This design was run with modified .lib files in place of the original ASAP7 PDK's. Gate delays, capacitances and power were changed (see the excerpt below), so these are not the results of the original ASAP7. The PDK's .lef, .gds and wire RC files are unchanged.

## config.mk

```make
export PLATFORM = asap7
export DESIGN_NAME = alu_pipe
export DESIGN_NICKNAME = d
export VERILOG_FILES = /design/src/rtl/alu_pkg.sv /design/src/rtl/alu_pipe_core.sv /design/src/rtl/alu_pipe.sv
export SDC_FILE = /design/constraint.sdc
export NUM_CORES = 1
export LEC_CHECK = 0
export ABC_AREA = 1
export BUFFER_PORTS_ARGS = -buffer_cell BUFx2_ASAP7_75t_R
export CAP_MARGIN = 10
export CORE_MARGIN = 0.5
export CORE_UTILIZATION = 55
export CORNER = WC
export DETAILED_ROUTE_END_ITERATION = 7
export GPL_ROUTABILITY_DRIVEN = 0
export PLACE_DENSITY = 0.87
export SLEW_MARGIN = 20
export SYNTH_ARGS = -nofsm -noshare
export SYNTH_HDL_FRONTEND = slang
export SYNTH_SLANG_ARGS = --single-unit
export WC_NLDM_LIB_FILES = /design/modified/asap7sc7p5t_AO_RVT_SS_nldm_211120.lib /design/modified/asap7sc7p5t_INVBUF_RVT_SS_nldm_220122.lib /design/modified/asap7sc7p5t_OA_RVT_SS_nldm_211120.lib /design/modified/asap7sc7p5t_SIMPLE_RVT_SS_nldm_211120.lib /design/modified/asap7sc7p5t_SEQ_RVT_SS_nldm_220123.lib
```

## constraint.sdc

```tcl
# times in ps, capacitances in fF
create_clock -name clk -period 610 [get_ports clk]
set_input_delay 122 -clock clk [delete_from_list [all_inputs] [get_ports clk]]
set_output_delay 122 -clock clk [all_outputs]
set_load 10 [all_outputs]
```

## src/rtl/alu_pkg.sv

```systemverilog
// rtl/alu_pkg.sv - opcode encoding and shared constants for alu_pipe
package alu_pkg;

    localparam int OPW_DEF = 3;

    localparam int unsigned OP_ADD   = 0;
    localparam int unsigned OP_INC   = 1;
    localparam int unsigned OP_NEG   = 2;
    localparam int unsigned OP_SUB   = 3;
    localparam int unsigned OP_PASSB = 4;

    // Everything above PASSB is reserved and reported through out_err.
    function automatic logic is_legal_op(input int unsigned op);
        return op <= OP_PASSB;
    endfunction

endpackage

```

## src/rtl/alu_pipe_core.sv

```systemverilog
// rtl/alu_pipe_core.sv - combinational operand select and adder shared by every alu_pipe opcode
module alu_pipe_core
    import alu_pkg::*;
#(
    parameter int WIDTH = 32,
    parameter int OPW   = OPW_DEF
) (
    input  logic [OPW-1:0]   op,
    input  logic [WIDTH-1:0] a,
    input  logic [WIDTH-1:0] b,
    output logic [WIDTH-1:0] sum,
    output logic             cout,
    output logic             cin_msb
);

    localparam logic [OPW-1:0] C_ADD   = OPW'(OP_ADD);
    localparam logic [OPW-1:0] C_INC   = OPW'(OP_INC);
    localparam logic [OPW-1:0] C_NEG   = OPW'(OP_NEG);
    localparam logic [OPW-1:0] C_SUB   = OPW'(OP_SUB);
    localparam logic [OPW-1:0] C_PASSB = OPW'(OP_PASSB);

    logic [WIDTH-1:0] x;
    logic [WIDTH-1:0] y;
    logic             cin;
    logic [WIDTH:0]   total;

    // Every opcode is folded onto a single x + y + cin adder.
    always_comb begin
        x   = '0;
        y   = '0;
        cin = 1'b0;
        case (op)
            C_ADD: begin
                x = a;
                y = b;
            end
            C_INC: begin
                x   = a;
                cin = 1'b1;
            end
            C_NEG: begin
                x   = ~a;
                cin = 1'b1;
            end
            C_SUB: begin
                x   = a;
                y   = ~b;
                cin = 1'b1;
            end
            C_PASSB: begin
                y = b;
            end
            default: begin
                x = '0;
            end
        endcase
    end

    assign total   = {1'b0, x} + {1'b0, y} + {{WIDTH{1'b0}}, cin};
    assign sum     = total[WIDTH-1:0];
    assign cout    = total[WIDTH];
    // Carry into the MSB is recovered from the MSB sum bit and its two operands.
    assign cin_msb = x[WIDTH-1] ^ y[WIDTH-1] ^ sum[WIDTH-1];

endmodule

```

## src/rtl/alu_pipe.sv

```systemverilog
// rtl/alu_pipe.sv - two-stage valid/ready ALU with Z/N/err flags; V/C flags under ALU_PIPE_OVF_EN
module alu_pipe
    import alu_pkg::*;
#(
    parameter int WIDTH = 32,
    parameter int OPW   = OPW_DEF
) (
    input  logic             clk,
    input  logic             rst,
    input  logic             in_valid,
    output logic             in_ready,
    input  logic [OPW-1:0]   in_op,
    input  logic [WIDTH-1:0] in_a,
    input  logic [WIDTH-1:0] in_b,
    output logic             out_valid,
    input  logic             out_ready,
    output logic [WIDTH-1:0] out_res,
    output logic             out_z,
    output logic             out_n,
    output logic             out_v,
    output logic             out_c,
    output logic             out_err
);

    logic             s1_valid;
    logic [OPW-1:0]   s1_op;
    logic [WIDTH-1:0] s1_a;
    logic [WIDTH-1:0] s1_b;

    logic             s2_load;
    logic             s1_load;
    logic             legal;
    logic [WIDTH-1:0] sum;
    logic             cout;
    logic             cin_msb;
    logic [WIDTH-1:0] res_d;

    // No skid buffer: in_ready is combinational from out_ready through the S2 advance.
    assign s2_load  = !out_valid || out_ready;
    assign s1_load  = !s1_valid || s2_load;
    assign in_ready = s1_load;

    always_ff @(posedge clk) begin
        if (rst) begin
            s1_valid <= 1'b0;
        end else if (s1_load) begin
            s1_valid <= in_valid;
            if (in_valid) begin
                s1_op <= in_op;
                s1_a  <= in_a;
                s1_b  <= in_b;
            end
        end
    end

    alu_pipe_core #(
        .WIDTH (WIDTH),
        .OPW   (OPW)
    ) u_core (
        .op      (s1_op),
        .a       (s1_a),
        .b       (s1_b),
        .sum     (sum),
        .cout    (cout),
        .cin_msb (cin_msb)
    );

    assign legal = is_legal_op(32'(s1_op));
    assign res_d = legal ? sum : '0;

    always_ff @(posedge clk) begin
        if (rst) begin
            out_valid <= 1'b0;
            out_res   <= '0;
            out_z     <= 1'b1;
            out_n     <= 1'b0;
            out_err   <= 1'b0;
        end else if (s2_load) begin
            out_valid <= s1_valid;
            if (s1_valid) begin
                out_res <= res_d;
                out_z   <= (res_d == '0);
                out_n   <= res_d[WIDTH-1];
                out_err <= !legal;
            end
        end
    end

`ifdef ALU_PIPE_OVF_EN
    logic arith;

    // PASSB and reserved codes never report carry or overflow.
    assign arith = legal && (s1_op != OPW'(OP_PASSB));

    always_ff @(posedge clk) begin
        if (rst) begin
            out_v <= 1'b0;
            out_c <= 1'b0;
        end else if (s2_load && s1_valid) begin
            out_v <= arith && (cin_msb ^ cout);
            out_c <= arith && cout;
        end
    end
`else
    logic unused_carry;

    assign unused_carry = cout ^ cin_msb;
    assign out_v        = 1'b0;
    assign out_c        = 1'b0;
`endif

endmodule

```

## asap7_excerpts/config.mk

```make
# From asap7/config.mk (excerpt)
# A value set with ?= is a default, which the design's own settings replace.
export DONT_USE_CELLS          = *x1p*_ASAP7* *xp*_ASAP7*
export DONT_USE_CELLS          += SDF* ICG*
export PLACE_DENSITY ?= 0.60
export MIN_ROUTING_LAYER       ?= M2
export MIN_CLK_ROUTING_LAYER   ?= M4
export MAX_ROUTING_LAYER       ?= M7
```

## asap7_excerpts/tech.lef

```lef
# From asap7/lef/asap7_tech_1x_201209.lef (excerpt)
LAYER M2
  TYPE ROUTING ;
  DIRECTION HORIZONTAL ;
  WIDTH 0.018 ;
  PITCH 0.045 0.036 ;
END M2
LAYER M3
  TYPE ROUTING ;
  DIRECTION VERTICAL ;
  PITCH 0.036 ;
  WIDTH 0.018 ;
END M3
LAYER M4
  TYPE ROUTING ;
  DIRECTION HORIZONTAL ;
  PITCH 0.048 ;
  WIDTH 0.024 ;
END M4
LAYER M5
  TYPE ROUTING ;
  DIRECTION VERTICAL ;
  PITCH 0.048 ;
  WIDTH 0.024 ;
END M5
LAYER M6
  TYPE ROUTING ;
  DIRECTION HORIZONTAL ;
  PITCH 0.064 ;
  WIDTH 0.032 ;
END M6
LAYER M7
  TYPE ROUTING ;
  DIRECTION VERTICAL ;
  PITCH 0.064 ;
  WIDTH 0.032 ;
  TYPE ROUTING ;
  DIRECTION VERTICAL ;
END M7
# From asap7/lef/asap7sc7p5t_28_R_1x_220121a.lef (excerpt)
SITE asap7sc7p5t
  CLASS CORE ;
  SIZE 0.054 BY 0.270 ;
END asap7sc7p5t
```

## asap7_excerpts/setRC.tcl

```tcl
# From asap7/setRC.tcl (excerpt)
# kohm/um and fF/um, for estimates until the routed wires are extracted.
set_layer_rc -layer M2 -resistance 4.62311E-02 -capacitance 1.84542E-01
set_layer_rc -layer M3 -resistance 3.63251E-02 -capacitance 1.53955E-01
set_layer_rc -layer M4 -resistance 2.03083E-02 -capacitance 1.89434E-01
set_layer_rc -layer M5 -resistance 1.93005E-02 -capacitance 1.71593E-01
set_layer_rc -layer M6 -resistance 1.18619E-02 -capacitance 1.76146E-01
set_layer_rc -layer M7 -resistance 1.25311E-02 -capacitance 1.47030E-01
set_wire_rc -signal -resistance 3.23151E-02 -capacitance 1.73323E-01
set_wire_rc -clock -resistance 5.13971E-02 -capacitance 1.44549E-01
```

## asap7_excerpts/modified/cells.lib

```liberty
/* Modified .lib (not the original ASAP7 values) */
/* Excerpt of the modified library that the flow read. Cells: for some kinds of gate, the type with
   the most total area after synthesis (run 1). It also covers part of the worst setup path after
   synthesis (run 1). Some of that path's arcs have their delay table, with only the index points
   near the path's slews and loads. Where several tables fit an arc's edges, the slowest sets its
   delay; tables that set no delay on this path are left out. Further tables are examples, with
   their first few index points only. Units and nominal conditions, the same in each file, are given
   once. Everything else is left out. */
/* /design/modified/asap7sc7p5t_AO_RVT_SS_nldm_211120.lib (modified) */
library (asap7sc7p5t_AO_RVT_SS_nldm_211120) {
  delay_model : table_lookup;
  capacitive_load_unit (1,ff);
  leakage_power_unit : "1pW";
  time_unit : "1ps";
  voltage_unit : "1V";
  input_threshold_pct_fall : 50;
  input_threshold_pct_rise : 50;
  nom_voltage : 0.63;
  output_threshold_pct_fall : 50;
  output_threshold_pct_rise : 50;
  slew_lower_threshold_pct_fall : 10;
  slew_lower_threshold_pct_rise : 10;
  slew_upper_threshold_pct_fall : 90;
  slew_upper_threshold_pct_rise : 90;
  lu_table_template (delay_template_7x7_x1) {
    variable_1 : input_net_transition;
    variable_2 : total_output_net_capacitance;
  }
  cell (AO21x1_ASAP7_75t_R) {
    area : 0.08748;
    leakage_power () {
      value : 2552.91;
    }
    pin (Y) {
      direction : output;
      function : "(A1 * A2) + (B)";
      timing () {
        related_pin : "A1";
        timing_sense : positive_unate;
        timing_type : combinational;
        cell_fall (delay_template_7x7_x1) {
          index_1 ("10, 20");
          index_2 ("0.72, 1.44");
          values ( \
            "31.9795, 36.7904", \
            "34.9696, 39.723" \
          );
        }
      }
    }
    pin (A1) {
      direction : input;
      capacitance : 0.535086;
    }
    pin (A2) {
      direction : input;
      capacitance : 0.549382;
    }
    pin (B) {
      direction : input;
      capacitance : 0.550307;
    }
  }
}
/* /design/modified/asap7sc7p5t_INVBUF_RVT_SS_nldm_220122.lib (modified) */
library (asap7sc7p5t_INVBUF_RVT_SS_nldm_211120) {
  lu_table_template (delay_template_7x7_x1) {
    variable_1 : input_net_transition;
    variable_2 : total_output_net_capacitance;
  }
  cell (BUFx12f_ASAP7_75t_R) {
    area : 0.26244;
    pin (Y) {
      direction : output;
      function : "A";
      timing () {
        related_pin : "A";
        timing_sense : positive_unate;
        timing_type : combinational;
        cell_fall (delay_template_7x7_x1) {
          index_1 ("10, 20, 40");
          index_2 ("5.76, 11.52, 23.04, 46.08");
          values ( \
            "24.9886, 28.3896, 34.1396, 44.159", \
            "28.4781, 31.8893, 37.5768, 47.6175", \
            "35.1871, 38.6766, 44.4003, 54.46" \
          );
        }
      }
    }
    pin (A) {
      direction : input;
      capacitance : 2.28458;
    }
  }
  cell (BUFx2_ASAP7_75t_R) {
    area : 0.0729;
    leakage_power () {
      value : 3790.66;
    }
    pin (Y) {
      direction : output;
      function : "A";
    }
    pin (A) {
      direction : input;
      capacitance : 0.531825;
    }
  }
  cell (INVx1_ASAP7_75t_R) {
    area : 0.04374;
    leakage_power () {
      value : 1011.24;
    }
    pin (Y) {
      direction : output;
      function : "!A";
    }
    pin (A) {
      direction : input;
      capacitance : 0.613492;
    }
  }
  cell (INVx4_ASAP7_75t_R) {
    area : 0.08748;
    pin (Y) {
      direction : output;
      function : "!A";
      timing () {
        related_pin : "A";
        timing_sense : negative_unate;
        timing_type : combinational;
        cell_rise (delay_template_7x7_x1) {
          index_1 ("20, 40, 80");
          index_2 ("2.88, 5.76");
          values ( \
            "13.0622, 17.5345", \
            "17.293, 23.4526", \
            "22.8153, 31.46" \
          );
        }
      }
    }
    pin (A) {
      direction : input;
      capacitance : 2.3012;
    }
  }
}
/* /design/modified/asap7sc7p5t_OA_RVT_SS_nldm_211120.lib (modified) */
library (asap7sc7p5t_OA_RVT_SS_nldm_211120) {
  lu_table_template (delay_template_7x7_x1) {
    variable_1 : input_net_transition;
    variable_2 : total_output_net_capacitance;
  }
  power_lut_template (power_template_7x7_x1) {
    variable_1 : input_transition_time;
    variable_2 : total_output_net_capacitance;
  }
  cell (OAI21x1_ASAP7_75t_R) {
    area : 0.11664;
    leakage_power () {
      value : 4047.53;
    }
    pin (Y) {
      direction : output;
      function : "(!A1 * !A2) + (!B)";
      timing () {
        related_pin : "B";
        timing_sense : negative_unate;
        timing_type : combinational;
        when : "(!A1 * A2)";
        cell_fall (delay_template_7x7_x1) {
          index_1 ("20, 40");
          index_2 ("1.44, 2.88, 5.76");
          values ( \
            "13.7352, 18.2013, 27.0726", \
            "17.9178, 23.0426, 31.9749" \
          );
        }
      }
      internal_power () {
        related_pin : "B";
        when : "(!A1 * A2)";
        rise_power (power_template_7x7_x1) {
          index_1 ("5, 10, 20");
          index_2 ("0.72, 1.44");
          values ( \
            "0.190028, 0.192406", \
            "0.186651, 0.189023", \
            "0.182096, 0.185292" \
          );
        }
      }
    }
    pin (A1) {
      direction : input;
      capacitance : 0.874004;
    }
    pin (A2) {
      direction : input;
      capacitance : 0.743212;
    }
    pin (B) {
      direction : input;
      capacitance : 0.992426;
    }
  }
}
/* /design/modified/asap7sc7p5t_SIMPLE_RVT_SS_nldm_211120.lib (modified) */
library (asap7sc7p5t_SIMPLE_RVT_SS_nldm_211120) {
  lu_table_template (delay_template_7x7_x1) {
    variable_1 : input_net_transition;
    variable_2 : total_output_net_capacitance;
  }
  power_lut_template (power_template_7x7_x1) {
    variable_1 : input_transition_time;
    variable_2 : total_output_net_capacitance;
  }
  cell (AND2x2_ASAP7_75t_R) {
    area : 0.08748;
    leakage_power () {
      value : 5058.95;
    }
    pin (Y) {
      direction : output;
      function : "(A * B)";
      timing () {
        related_pin : "A";
        timing_sense : positive_unate;
        timing_type : combinational;
        cell_rise (delay_template_7x7_x1) {
          index_1 ("5, 10");
          index_2 ("1.44, 2.88, 5.76");
          values ( \
            "28.0483, 33.6723, 43.5778", \
            "29.4617, 35.0829, 44.9954" \
          );
        }
      }
    }
    pin (A) {
      direction : input;
      capacitance : 0.389322;
    }
    pin (B) {
      direction : input;
      capacitance : 0.426638;
    }
  }
  cell (MAJx2_ASAP7_75t_R) {
    area : 0.13122;
    leakage_power () {
      value : 6592.09;
    }
    pin (Y) {
      direction : output;
      function : "(A * B) + (A * C) + (B * C)";
      timing () {
        related_pin : "A";
        timing_sense : positive_unate;
        timing_type : combinational;
        when : "(B * !C)";
        cell_fall (delay_template_7x7_x1) {
          index_1 ("10, 20, 40");
          index_2 ("2.88, 5.76, 11.52");
          values ( \
            "33.1006, 39.4946, 50.5278", \
            "35.0702, 41.4564, 52.5006", \
            "39.4881, 45.8711, 56.9257" \
          );
        }
      }
    }
    pin (A) {
      direction : input;
      capacitance : 0.46138;
    }
    pin (B) {
      direction : input;
      capacitance : 0.868371;
    }
    pin (C) {
      direction : input;
      capacitance : 0.732575;
    }
  }
  cell (NAND2x1_ASAP7_75t_R) {
    area : 0.08748;
    leakage_power () {
      value : 1672.64;
    }
    pin (Y) {
      direction : output;
      function : "(!A) + (!B)";
      timing () {
        related_pin : "B";
        timing_sense : negative_unate;
        timing_type : combinational;
        cell_rise (delay_template_7x7_x1) {
          index_1 ("10, 20, 40, 80");
          index_2 ("0.72, 1.44");
          values ( \
            "12.565, 17.022", \
            "15.7932, 20.0877", \
            "20.795, 26.4489", \
            "27.6958, 35.381" \
          );
        }
      }
    }
    pin (A) {
      direction : input;
      capacitance : 0.961895;
    }
    pin (B) {
      direction : input;
      capacitance : 0.961422;
    }
  }
  cell (NOR2x1_ASAP7_75t_R) {
    area : 0.08748;
    leakage_power () {
      value : 2042.32;
    }
    pin (Y) {
      direction : output;
      function : "(!A * !B)";
      timing () {
        related_pin : "B";
        timing_sense : negative_unate;
        timing_type : combinational;
        cell_fall (delay_template_7x7_x1) {
          index_1 ("20, 40, 80");
          index_2 ("0.72, 1.44");
          values ( \
            "10.8215, 13.4967", \
            "14.4184, 18.0612", \
            "19.5257, 24.6545" \
          );
        }
      }
      internal_power () {
        related_pin : "B";
        rise_power (power_template_7x7_x1) {
          index_1 ("5, 10, 20");
          index_2 ("0.72, 1.44, 2.88");
          values ( \
            "0.157575, 0.159869, 0.161128", \
            "0.153351, 0.156101, 0.158403", \
            "0.149942, 0.15218, 0.155616" \
          );
        }
      }
    }
    pin (A) {
      direction : input;
      capacitance : 1.14705;
    }
    pin (B) {
      direction : input;
      capacitance : 1.1659;
    }
  }
  cell (OR2x2_ASAP7_75t_R) {
    area : 0.08748;
    leakage_power () {
      value : 4818.39;
    }
    pin (Y) {
      direction : output;
      function : "(A) + (B)";
      timing () {
        related_pin : "B";
        timing_sense : positive_unate;
        timing_type : combinational;
        cell_fall (delay_template_7x7_x1) {
          index_1 ("10, 20");
          index_2 ("1.44, 2.88");
          values ( \
            "34.5328, 39.546", \
            "37.2431, 42.268" \
          );
        }
      }
    }
    pin (A) {
      direction : input;
      capacitance : 0.543989;
    }
    pin (B) {
      direction : input;
      capacitance : 0.559844;
    }
  }
  cell (TIELOx1_ASAP7_75t_R) {
    area : 0.04374;
    leakage_power () {
      value : 2.75286;
    }
    pin (L) {
      direction : output;
      function : "0";
    }
  }
  cell (XOR2x2_ASAP7_75t_R) {
    area : 0.16038;
    leakage_power () {
      value : 5299.36;
    }
    pin (Y) {
      direction : output;
      function : "(A * !B) + (!A * B)";
      timing () {
        related_pin : "A";
        timing_sense : positive_unate;
        timing_type : combinational;
        when : "!B";
        cell_rise (delay_template_7x7_x1) {
          index_1 ("5, 10, 20");
          index_2 ("1.44, 2.88");
          values ( \
            "28.833, 34.1623", \
            "30.1043, 35.4223", \
            "32.2945, 37.6122" \
          );
        }
      }
    }
    pin (A) {
      direction : input;
      capacitance : 0.762529;
    }
    pin (B) {
      direction : input;
      capacitance : 0.81104;
    }
  }
}
/* /design/modified/asap7sc7p5t_SEQ_RVT_SS_nldm_220123.lib (modified) */
library (asap7sc7p5t_SEQ_RVT_SS_nldm_220123) {
  lu_table_template (delay_template_7x7) {
    variable_1 : input_net_transition;
    variable_2 : total_output_net_capacitance;
  }
  power_lut_template (passive_power_template_7x1) {
    variable_1 : input_transition_time;
  }
  cell (DFFHQNx1_ASAP7_75t_R) {
    area : 0.2916;
    leakage_power () {
      value : 5950.17;
    }
    pin (QN) {
      direction : output;
      function : "IQN";
      timing () {
        related_pin : "CLK";
        timing_sense : non_unate;
        timing_type : rising_edge;
        cell_fall (delay_template_7x7) {
          index_1 ("5, 10");
          index_2 ("2.88, 5.76, 11.52, 23.04");
          values ( \
            "68.6503, 83.1204, 106.832, 150.209", \
            "70.0348, 84.509, 108.216, 151.588" \
          );
        }
      }
    }
    pin (CLK) {
      direction : input;
      capacitance : 0.41984;
      internal_power () {
        when : "(!D * !QN)";
        fall_power (passive_power_template_7x1) {
          index_1 ("5, 10");
          values ( \
            "0.248216, 0.247059" \
          );
        }
      }
    }
    pin (D) {
      direction : input;
      capacitance : 0.493242;
    }
    ff (IQN,IQNN) {
      clocked_on : "CLK";
      next_state : "!D";
    }
  }
}
```

Results with the modified .lib:
Word-level counts from Yosys, hierarchy flattened
Cells that the tools add are included.
{ "classes": {"multipliers": 0, "shifts": 0, "n_addsub": 2, "n_mux": 4, "magnitude_cmp": 1, "n_bitwise": 3, "n_eq_ne": 4, "n_reduce_logical": 12, "div": 0} }
{ "op_table": {"columns": ["cell", "count"], "rows": [
  ["$pmux 32 s2", 2],
  ["$not 32->32", 2],
  ["$add 32x1->32", 1],
  ["$add 32x32->32", 1],
  ["$logic_not 32->1", 1],
  ["$mux 32", 1],
  ["$eq 3x2->1 const B", 2],
  ["$reduce_or 3->1", 2],
  ["$eq 3x1->1 const B", 1],
  ["$eq 3x3->1 const B", 1],
  ["$le 3x3->1 const B", 1],
  ["$logic_not 1->1", 3],
  ["$logic_not 3->1", 1],
  ["$reduce_and 3->1", 1],
  ["$logic_or 1x1->1", 2],
  ["$reduce_and 2->1", 1],
  ["$reduce_or 2->1", 1],
  ["$mux 1", 1],
  ["$not 1->1", 1]
]} }
{ "totals": {"ramBits": 0, "input_bits": 71, "romBits": 0, "elab_cells": 35, "out_inout_bits": 39, "n_memories": 0, "reg_bits": 104, "latchBits": 0} }

Longest topological paths before layout
Gate-level depths: netlist (run 1).
{ "depth": {"word_depth": 7, "depth_mapped": 25, "ltp_nobuf": 23} }

Cells and area by module
Synthesis (run 1) repeated with hierarchy kept, for this count alone.
{ "unflattened": {"cells_unflattened": 1266, "area_unflattened_um2": 136.804} }
{ "by_module_without_submodules": {"columns": ["mod", "instances", "area_each_um2", "cells_each"], "rows": [
  ["alu_pipe_core", 1, 70.028, 741],
  ["alu_pipe", 1, 66.776, 525]
]} }

Worst setup path before layout (run 1)
Ideal clock, no wire load.
{ "synth_timing": {"kind": "register -> register", "startpoint": "register s1_op[0]", "endpoint": "register out_res[24]", "arrival_time_ps": 597.7, "stages_incl_launch_ff": 23, "required_time_ps": 589.4, "path_buffers": 2, "slack_ps": -8.3, "cell_sequence": "DFFHQNx1 -> INVx4 -> OAI21x1 -> BUFx12f -> BUFx12f -> NAND2x1 -> OAI21x1 -> MAJx2 -> INVx1 -> FAx1 -> INVx1 -> OAI21x1 -> OAI21x1 -> INVx1 -> OAI21x1 -> NAND2x1 -> OAI21x1 -> NAND2x1 -> NAND2x1 -> NOR2x1 -> OR2x2 -> AO21x1 -> INVx2"} }
{ "synth_via": {"elab_chain_len": 6, "elab_cells_between_ends": 15, "classes_between": "add/sub: 2; order compare: 1; eq/ne: 4; mux: 4; reduce/logical: 4"} }
{ "synth_rtl": {"columns": ["element", "line", "rtl"], "rows": [
  ["start: declaration", "alu_pipe.sv:26", "logic [OPW-1:0] s1_op;"],
  ["start signal: assignment", "alu_pipe.sv:49", "s1_op <= in_op;"],
  ["$eq 3x1->1, or another cell as far along", "alu_pipe_core.sv:32", "case (op)"],
  ["$reduce_or 3->1 (no source line) or $reduce_or 2->1 (tied branches)", null, null],
  ["$pmux 32 s2", "alu_pipe_core.sv:32", null],
  ["$add 32x32->32", "alu_pipe_core.sv:59", "assign total = {1'b0, x} + {1'b0, y} + {{WIDTH{1'b0}}, cin};"],
  ["$add 32x1->32", "alu_pipe_core.sv:59", null],
  ["$mux 32 *", "alu_pipe.sv:69", "assign res_d = legal ? sum : '0;"],
  ["end signal: assignment", "alu_pipe.sv:81", "out_res <= res_d;"],
  ["end: declaration", "alu_pipe.sv:17", "output logic [WIDTH-1:0] out_res,"]
]} }
Mark *: on every way between the ends. The rest lies on a longest branch, timed or not.
A chain may end at the register's enable or synchronous reset.

Worst setup path in the final report (run 1)
{ "layout_timing": {"startpoint": "register s1_op[1]", "endpoint": "register out_res[23]"} }
Same word-level chain as after synthesis.

Use of the excerpt's cells after synthesis (run 1)
{ "synth_cells_by_type": {"columns": ["lib_cell", "count", "area_um2"], "rows": [
  ["DFFHQNx1", 103, 30.035],
  ["OAI21x1", 181, 21.112],
  ["NOR2x1", 178, 15.571],
  ["NAND2x1", 134, 11.722],
  ["INVx1", 242, 10.585],
  ["AO21x1", 104, 9.098],
  ["AND2x2", 75, 6.561],
  ["BUFx2", 31, 2.260],
  ["XOR2x2", 11, 1.764],
  ["MAJx2", 7, 0.919],
  ["BUFx12f", 3, 0.787],
  ["OR2x2", 8, 0.700],
  ["INVx4", 1, 0.087],
  ["TIELOx1", 1, 0.044],
  ["types not in the excerpt (20)", 162, 19.202],
  ["total", 1241, 130.447]
]} }

Cell delays on the worst setup path before layout (run 1)
Ideal clock, no wire load.
{ "synth_launch": {"kind": "register -> register", "launch_clock_arrival_ps": 0.0} }
{ "synth_path_arcs": {"columns": ["lib_cell", "pins", "edges", "in_slew_ps", "fanout", "load_cap_fF", "cell_delay_ps"], "rows": [
  ["DFFHQNx1", "CLK->QN", "rise->fall", 0.0, 6, 6.00, 82.7],
  ["INVx4", "A->Y", "fall->rise", 63.7, 5, 5.71, 28.1],
  ["OAI21x1", "A2->Y", "rise->fall", 33.7, 3, 4.42, 24.4],
  ["BUFx12f", "A->Y", "fall->fall", 37.0, 10, 12.26, 38.0],
  ["BUFx12f", "A->Y", "fall->fall", 18.7, 10, 11.66, 31.5],
  ["NAND2x1", "B->Y", "fall->rise", 17.7, 1, 0.99, 16.7],
  ["OAI21x1", "B->Y", "rise->fall", 24.3, 5, 4.11, 23.1],
  ["MAJx2", "A->Y", "fall->fall", 34.1, 3, 2.94, 38.3],
  ["INVx1", "A->Y", "fall->rise", 19.2, 1, 1.15, 16.1],
  ["FAx1", "CI->CON", "rise->fall", 20.0, 2, 1.61, 23.7],
  ["INVx1", "A->Y", "fall->rise", 38.0, 1, 0.99, 19.9],
  ["OAI21x1", "B->Y", "rise->fall", 23.2, 4, 2.67, 18.3],
  ["OAI21x1", "A2->Y", "fall->rise", 23.6, 1, 0.61, 13.3],
  ["INVx1", "A->Y", "rise->fall", 16.9, 3, 2.77, 20.3],
  ["OAI21x1", "A1->Y", "fall->rise", 27.6, 3, 2.59, 23.8],
  ["NAND2x1", "B->Y", "rise->fall", 35.0, 3, 2.64, 24.9],
  ["OAI21x1", "A1->Y", "fall->rise", 30.1, 2, 2.13, 22.2],
  ["NAND2x1", "B->Y", "rise->fall", 31.2, 2, 1.88, 20.3],
  ["NAND2x1", "B->Y", "fall->rise", 23.8, 1, 1.17, 19.5],
  ["NOR2x1", "B->Y", "rise->fall", 24.8, 2, 1.30, 14.0],
  ["OR2x2", "B->Y", "fall->fall", 15.5, 1, 0.53, 32.8],
  ["AO21x1", "A1->Y", "fall->fall", 12.6, 1, 1.17, 35.8],
  ["INVx2", "A->Y", "fall->rise", 20.2, 1, 0.49, 10.1]
]} }
{ "synth_path_end": {"arrival_time_ps": 597.7, "required_time_ps": 589.4, "slack_ps": -8.3} }

Results with the modified .lib:
==> results of run 1 <==
-- cells in the mapped netlist --
cell / instances
NOR2x2: 13
BUFx6f: 4
OA211x2: 3
BUFx4: 1
NOR2x1: 178
BUFx2: 31
XOR2x2: 11
OR2x2: 8
FAx1: 1
OR2x6: 1
DFFHQNx1: 103
NOR3x1: 8
INVx4: 1
XNOR2x2: 5
AOI21x1: 26
OA21x2: 48
INVx1: 242
OR3x1: 6
BUFx3: 3
NAND3x1: 3
XOR2x1: 1
MAJx2: 7
OAI21x1: 181
AND2x4: 4
TIELOx1: 1
OAI22x1: 12
AO21x1: 104
INVx2: 14
BUFx12f: 3
XNOR2x1: 2
BUFx4f: 3
NAND2x1: 134
AND2x2: 75
NAND2x2: 4
-- registers in the layout, summed over array words and instances, names as in the netlist --
| name | cells |
|---|---|
| s1_op | 3 |
| out_valid | 1 |
| out_z | 1 |
| s1_b | 32 |
| s1_a | 32 |
| s1_valid | 1 |
| out_err | 1 |
| out_res | 32 |
-- metal layers --
layer	part of all wire (%)	vias to the layer above	global-route usage, %
M5	1.3	0	1.682
M7	0	-	0
M1	-	4079	-
M2	39	5132	28.77
M6	0	0	0
M4	11	63	2.290
M3	48	589	20.61
-- area by class of cell --
type / count / share of cell area, %
flip-flops and latches: 103 / 20.67
multi-input cells: 835 / 58.58
tie cells: 2 / 0.06020
inverters: 257 / 8.016
well taps: 112 / 2.247
clock buffers: 12 / 0.9431
clock inverters: 4 / 0.2709
repair buffers: 159 / 9.210
-- cells by family (layout without fill, tap and decap cells) --
family / Yosys count / count (layout)
adders and majority gates: 8 / 8
buffers and inverters: 302 / 432
xor gates and xnor gates: 19 / 19
DFF: 103 / 103
AOI/OAI and AO/OA: 374 / 374
and+or+nand+nor: 434 / 434
other: 1 / 2
-- per-stage QoR --
stage	hold WS, ps	cell area [um2]
after floorplan	67.88	130.5
after global placement	70.88	139.0
after detailed placement	74.49	139.3
after CTS	44.87	141.2
after global routing	36.62	145.3
final	43.93	145.3
-- worst max-delay path by stage --
stage / from / to / slack (ps) / cells past startpoint
floorplan: s1_op[0]$_DFFE_PP_ / out_res[24]$_SDFFE_PP0P_ / -1 / 22
global placement: s1_op[1]$_DFFE_PP_ / out_res[24]$_SDFFE_PP0P_ / 12 / 21
detailed placement: s1_op[1]$_DFFE_PP_ / out_res[24]$_SDFFE_PP0P_ / -2 / 21
CTS: s1_op[1]$_DFFE_PP_ / out_res[24]$_SDFFE_PP0P_ / 0.7 / 20
global route: s1_op[1]$_DFFE_PP_ / out_res[23]$_SDFFE_PP0P_ / -5 / 19
finish: s1_op[1]$_DFFE_PP_ / out_res[23]$_SDFFE_PP0P_ / 9 / 19
-- timing repair --
| item | CTS | global route |
|---|---|---|
| hold buffers | 0 | 0 |
| setup buffers | 1 | 27 |
| pin swaps | 0 | 18 |
| resized for setup | 1 | 35 |
| setup endpoints to repair | 2 | 5 |
| cloned | 0 | 4 |
-- worst max-delay path, delay by kind of cell, from the launching register on --
family	cells	cell delay, ps
and+or+nand+nor	8	224
AOI/OAI and AO/OA	5	140
buffers and inverters	6	132
DFF	1	81
-- power groups by stage --
| stage | logic (W) | clock network, W | registers (W) |
|---|---|---|---|
| after detailed placement | 0.000367 | 0 | 0.000116 |
| after floorplan | 0.000327 | 0 | 0.000115 |
| after CTS | 0.000368 | 0.0000824 | 0.000113 |
| after global routing | 0.000409 | 0.0000874 | 0.000114 |
| after global placement | 0.000361 | 0 | 0.000116 |
| final | 0.000389 | 0.0000815 | 0.000113 |
==> results.json, run 1 <==
{
  "maxCapViolCount": 0,
  "nFillCells": 1233,
  "wl_per_cell_um": 1.670,
  "path_cells": "BUFx3 -> INVx3 -> NAND2x2 -> NOR2x2 -> BUFx12f -> OAI21x1 -> AND2x2 -> NOR2x1 -> NOR2x1 -> INVx2 -> NOR2x2 -> INVx1 -> OA21x2 -> OAI21x1 -> AOI21x1 -> AND2x2 -> OR2x2 -> AO21x1 -> INVx2",
  "worstHoldPathCells": 2,
  "cts_tree": "done",
  "leakagePower_nw": 3273,
  "holdCritPathClass": "in2reg",
  "grt_usage_pct": 10.95,
  "wl_m2_um": 972,
  "die_area_um2": 269.0,
  "pin_count": 110,
  "yosys-top-cells-area": "DFFHQNx1 23%, OAI21x1 16%, NOR2x1 12%",
  "p_comb_share_pct": 66.7,
  "synth-seq-cells": 103,
  "antenna_left": 0,
  "fmax_mhz": 1663,
  "power.internal_w": 0.0002476,
  "worst_pin_slew_ps": 166.2,
  "r2r-end": "out_res[23]$_SDFFE_PP0P_",
  "yosysUniqueCellTypes": 34,
  "yosys.area_share.xor_xnor_pct": 2.370,
  "ys_seq_area_share_pct": 23.02,
  "drt_first_pass_iters": 4,
  "synth_adder_area_share_pct": 0.8606,
  "synthSimpleGateAreaFrac_pct": 30.73,
  "portBuffers": 107,
  "synth.top_cell.area_share_pct": 23.02,
  "critPathMaxStageDelay_ps": 81,
  "crit_fanout": 7,
  "die_w_um": 16.40,
  "die_h_um": 16.40,
  "routed_wl_um": 2479,
  "hold_violations": 0,
  "p_sw_share_pct": 56.98,
  "layout_common_cells": "233 x INVx1, 181 x OAI21x1, 172 x NOR2x1",
  "clock_latency_ps": 101,
  "dp_worst_setup_slack_ps": -1.954,
  "finalNonFillerCells": 1484,
  "first_iter_violations": 176,
  "drive_gt1_share_pct": 28.28,
  "setup_viol": 0,
  "r2r_cells": 19,
  "htreeDepth": 3,
  "grt_start_max_net_pins": 49,
  "finalCriticalPeriod_ps": 601.3,
  "clock-sinks": 103,
  "grt.overflow.total": 0,
  "yosysWarnings": 1,
  "synth-compound-area-share_pct": 30.85,
  "fin_worst_skew_ps": 9.170,
  "syn2layout_area_growth_pct": 11.40,
  "synth.avg_cell_area_um2": 0.1051,
  "worstSetupPathType": "reg2reg",
  "worstHoldEndpoint": "s1_a[30]$_DFFE_PP_",
  "placed_cells": 1436,
  "p_seq_share_pct": 19.3,
  "multi_input_area_um2": 85.13,
  "synth_comb_area_leader": "compound AO/OA/AOI/OAI gates",
  "rows": 56,
  "required_ps": 693,
  "dp_hpwl_um": 2001,
  "rr_startpoint": "s1_op[1]$_DFFE_PP_",
  "clkTransAtPathRegs_ps": 48,
  "worst_hold_startpoint": "in_a[30]",
  "vias_per_cell": 6.646,
  "ir_worst_vdd_uv": 1466,
  "seqCellArea_um2": 30.03,
  "start_kind": "flop",
  "via_count": 9863,
  "post-route-util_pct": 62.67,
  "fin_nets": 1439,
  "netlist_instances": 1241,
  "clkPwrFrac_pct": 14.0,
  "powerDensity_nw_per_um2": 4013,
  "clock-root-buffer": "BUFx4",
  "final.setup.worst_slack_ps": 8.700,
  "grt_pass1_vias": 8695,
  "relSlewSlack_pct": 48.07,
  "yosysTopAreaCell": "DFFHQNx1",
  "initial_core_util_pct": 56.26,
  "period_share_pct": 98.57,
  "worst_ep_arrival_time_ps": 684,
  "fin_total_pwr_w": 0.0005831,
  "antenna_cells": 0,
  "final_common_cell": "INVx1",
  "core_area_um2": 231.9,
  "syn-cell-area_um2": 130.4,
  "cts_buffers": 9,
  "cts.path.max_buffers": 2,
  "p_sw_w": 0.0003322,
  "worst_path_max_delay_cell": "DFFHQNx1",
  "grt_pass1_wl_um": 3882,
  "m4_length_um": 278,
  "report.final.slew_viol_count": 0,
  "status": "completed",
  "drc": 0,
  "wl_m3_um": 1195,
  "r2r_slack_ps": 9,
  "tns_ps": 0,
  "cp-end-kind": "flop"
}
Note: power is estimated with default switching activity, not from simulation.
==> run 2, diff against run 1 <==
--- a/config.mk
+++ b/config.mk
@@ -6,14 +6,14 @@
 export NUM_CORES = 1
 export LEC_CHECK = 0
 export ABC_AREA = 1
-export BUFFER_PORTS_ARGS = -buffer_cell BUFx2_ASAP7_75t_R
 export CAP_MARGIN = 10
 export CORE_MARGIN = 0.5
-export CORE_UTILIZATION = 55
+export CORE_UTILIZATION = 58
 export CORNER = WC
 export DETAILED_ROUTE_END_ITERATION = 7
+export DONT_BUFFER_PORTS = 1
 export GPL_ROUTABILITY_DRIVEN = 0
-export PLACE_DENSITY = 0.87
+export PLACE_DENSITY = 0.86
 export SLEW_MARGIN = 20
 export SYNTH_ARGS = -nofsm -noshare
 export SYNTH_HDL_FRONTEND = slang
Results with the modified .lib:
==> run 2 against run 1 <==
Effect of this change: cell count down 7.9%; largest cell class unchanged; largest power group unchanged; via count is 5.1% lower; maximum frequency increased by 1.4%; sequential power about the same; cell area shrank 6.3%; core utilization down 1.1 points; critical path type unchanged; combinational power shrank 5%; register-to-register slack better by 8 ps; count of clock-buffer cells in the layout shrank 1; highest routed layer unchanged; sequential cell count unchanged.
==> results.json, run 2 (synthesized netlist as in run 1, its figures left out) <==
{
  "status": "completed",
  "final.setup.worst_slack_ps": 16.88,
  "clock-sinks": 103,
  "fin_worst_skew_ps": 8.785,
  "layout_common_cells": "238 x INVx1, 181 x OAI21x1, 177 x NOR2x1",
  "via_count": 9356,
  "htreeDepth": 3,
  "crit_fanout": 5,
  "vias_per_cell": 6.844,
  "critPathLaunch": "s1_op[1]$_DFFE_PP_",
  "pin_count": 110,
  "dp_hpwl_um": 1987,
  "die_w_um": 16.00,
  "rr_startpoint": "s1_op[1]$_DFFE_PP_",
  "antenna_left": 0,
  "top_regs": "out_res x32, s1_a x32, s1_b x32",
  "worst_ep_arrival_time_ps": 673,
  "cts_tree": "done",
  "use_m3_pct": 20.23,
  "critPathMaxStageDelay_ps": 77,
  "grt_usage_pct": 11.18,
  "holdCritPathClass": "in2reg",
  "worstSetupPathType": "reg2reg",
  "cts.path.max_buffers": 2,
  "crit_path_frequent_cell": "OAI21x1",
  "finalCriticalPeriod_ps": 593.1,
  "grt_pass1_vias": 8237,
  "worst_path_max_delay_cell": "DFFHQNx1",
  "top_usage_layer": "M2",
  "die_h_um": 16.00,
  "grt_use_m4_pct": 2.347,
  "fin_nets": 1324,
  "portBuffers": 0,
  "worst_hold_startpoint": "in_b[31]",
  "wl_per_cell_um": 1.732,
  "antenna_cells": 0,
  "drc": 0,
  "worst_pin_slew_ps": 208.5,
  "fin_total_pwr_w": 0.0005610,
  "cp-end-kind": "flop",
  "start_kind": "flop",
  "leakagePower_nw": 2959,
  "path_cells": "BUFx6f -> OAI21x1 -> BUFx10 -> BUFx6f -> BUFx6f -> NOR2x2 -> AOI21x1 -> AND2x4 -> OAI21x1 -> NOR2x2 -> INVx2 -> OR2x2 -> OAI21x1 -> NOR2x1 -> AOI21x1 -> OAI21x1 -> NOR2x1 -> NAND2x1 -> OAI21x1",
  "routed_wl_um": 2368,
  "drt_first_pass_iters": 4,
  "relSlewSlack_pct": 34.85,
  "clock_latency_ps": 99,
  "initial_core_util_pct": 58.94,
  "report.final.slew_viol_count": 0,
  "grt_start_max_net_pins": 57,
  "syn2layout_area_growth_pct": 4.415,
  "core_area_um2": 221.3,
  "dp_worst_setup_slack_ps": 19.37,
  "clock-root-buffer": "BUFx4",
  "rsz0062_at_grt": "no",
  "maxCapViolCount": 0,
  "use_m2_pct": 29.69,
  "grt_pass1_wl_um": 3805,
  "nFillCells": 1103,
  "cts_buffers": 9,
  "holdWs_ps": 22.52,
  "drive_gt1_share_pct": 20.76,
  "die_area_um2": 255.9,
  "grt.overflow.total": 0,
  "fmax_mhz": 1686,
  "period_share_pct": 97.23,
  "clkTransAtPathRegs_ps": 48,
  "hold_violations": 0,
  "powerDensity_nw_per_um2": 4119,
  "final_common_cell": "INVx1",
  "required_ps": 690,
  "rows": 55,
  "post-route-util_pct": 61.54,
  "setup_viol": 0,
  "hold_buffers": 0,
  "first_iter_violations": 142,
  "ir_worst_vdd_uv": 1527
}
==> run 2: cell count changes in the layout (fill, tap and decap cells not counted), moves of 2 or more <==
cell / change
BUFx2: -112
NAND2x1: +2
NAND2x2: -2
BUFx3: -5
INVx1: +5
INVx2: -4
NOR2x2: -5
BUFx10: +2
NOR2x1: +5
==> run 2: final cells by class <==
class | count | area [um2] | area share (%)
Inverter | 257 | 11.56 | 8.489
Tie cell | 2 | 0.08748 | 0.06423
Multi-Input combinational cell | 835 | 84.78 | 62.25
Timing Repair Buffer | 44 | 4.913 | 3.607
Clock buffer | 11 | 1.166 | 0.8563
Sequential cell | 103 | 30.03 | 22.05
Clock inverter | 5 | 0.4520 | 0.3318
Tap cell | 110 | 3.208 | 2.355
==> run 2: worst paths after layout <==
kind / cells after the start / endpoint / slack, ps
worst min register to register: 2 / out_z$_SDFFE_PP1P_ / 72
worst max-delay path: 19 / out_z$_SDFFE_PP1P_ / 17
worst min-delay path: 1 / s1_b[31]$_DFFE_PP_ / 23
worst max register to register: 19 / out_z$_SDFFE_PP1P_ / 17
==> run 2: timing repair <==
action,CTS,global route
setup buffers,0,18
resized for setup,0,15
setup endpoints to repair,0,5
==> run 2: stage by stage <==
| step | instances | area [um2] | TNS (ps) |
|---|---|---|---|
| floorplan | 1242 | 130.5 | -1.341 |
| global placement | 1328 | 131.5 | 0 |
| detailed placement | 1328 | 131.5 | 0 |
| CTS | 1344 | 133.1 | 0 |
| global route | 1367 | 136.2 | 0 |
| finish | 1367 | 136.2 | 0 |
==> run 2: per-layer routing <==
layer	routed length, um	share of wire, %
M7	0	0
M6	0	0
M5	61	2.6
M4	221	9.3
M3	1080	46
M2	1005	42
==> run 2: where the power goes <==
part           internal [W]  total (W)  switching (W)
clock             0.0000243  0.0000776      0.0000533
combinational      0.000108   0.000371       0.000260
sequential         0.000101   0.000112      0.0000108
==> run 2: critical path: cells and delay by family, from the launching register on <==
| kind | cells | cell delay (ps) |
|---|---|---|
| flops | 1 | 77 |
| buf+inv | 5 | 152 |
| simple gates | 7 | 162 |
| compound gates | 7 | 178 |
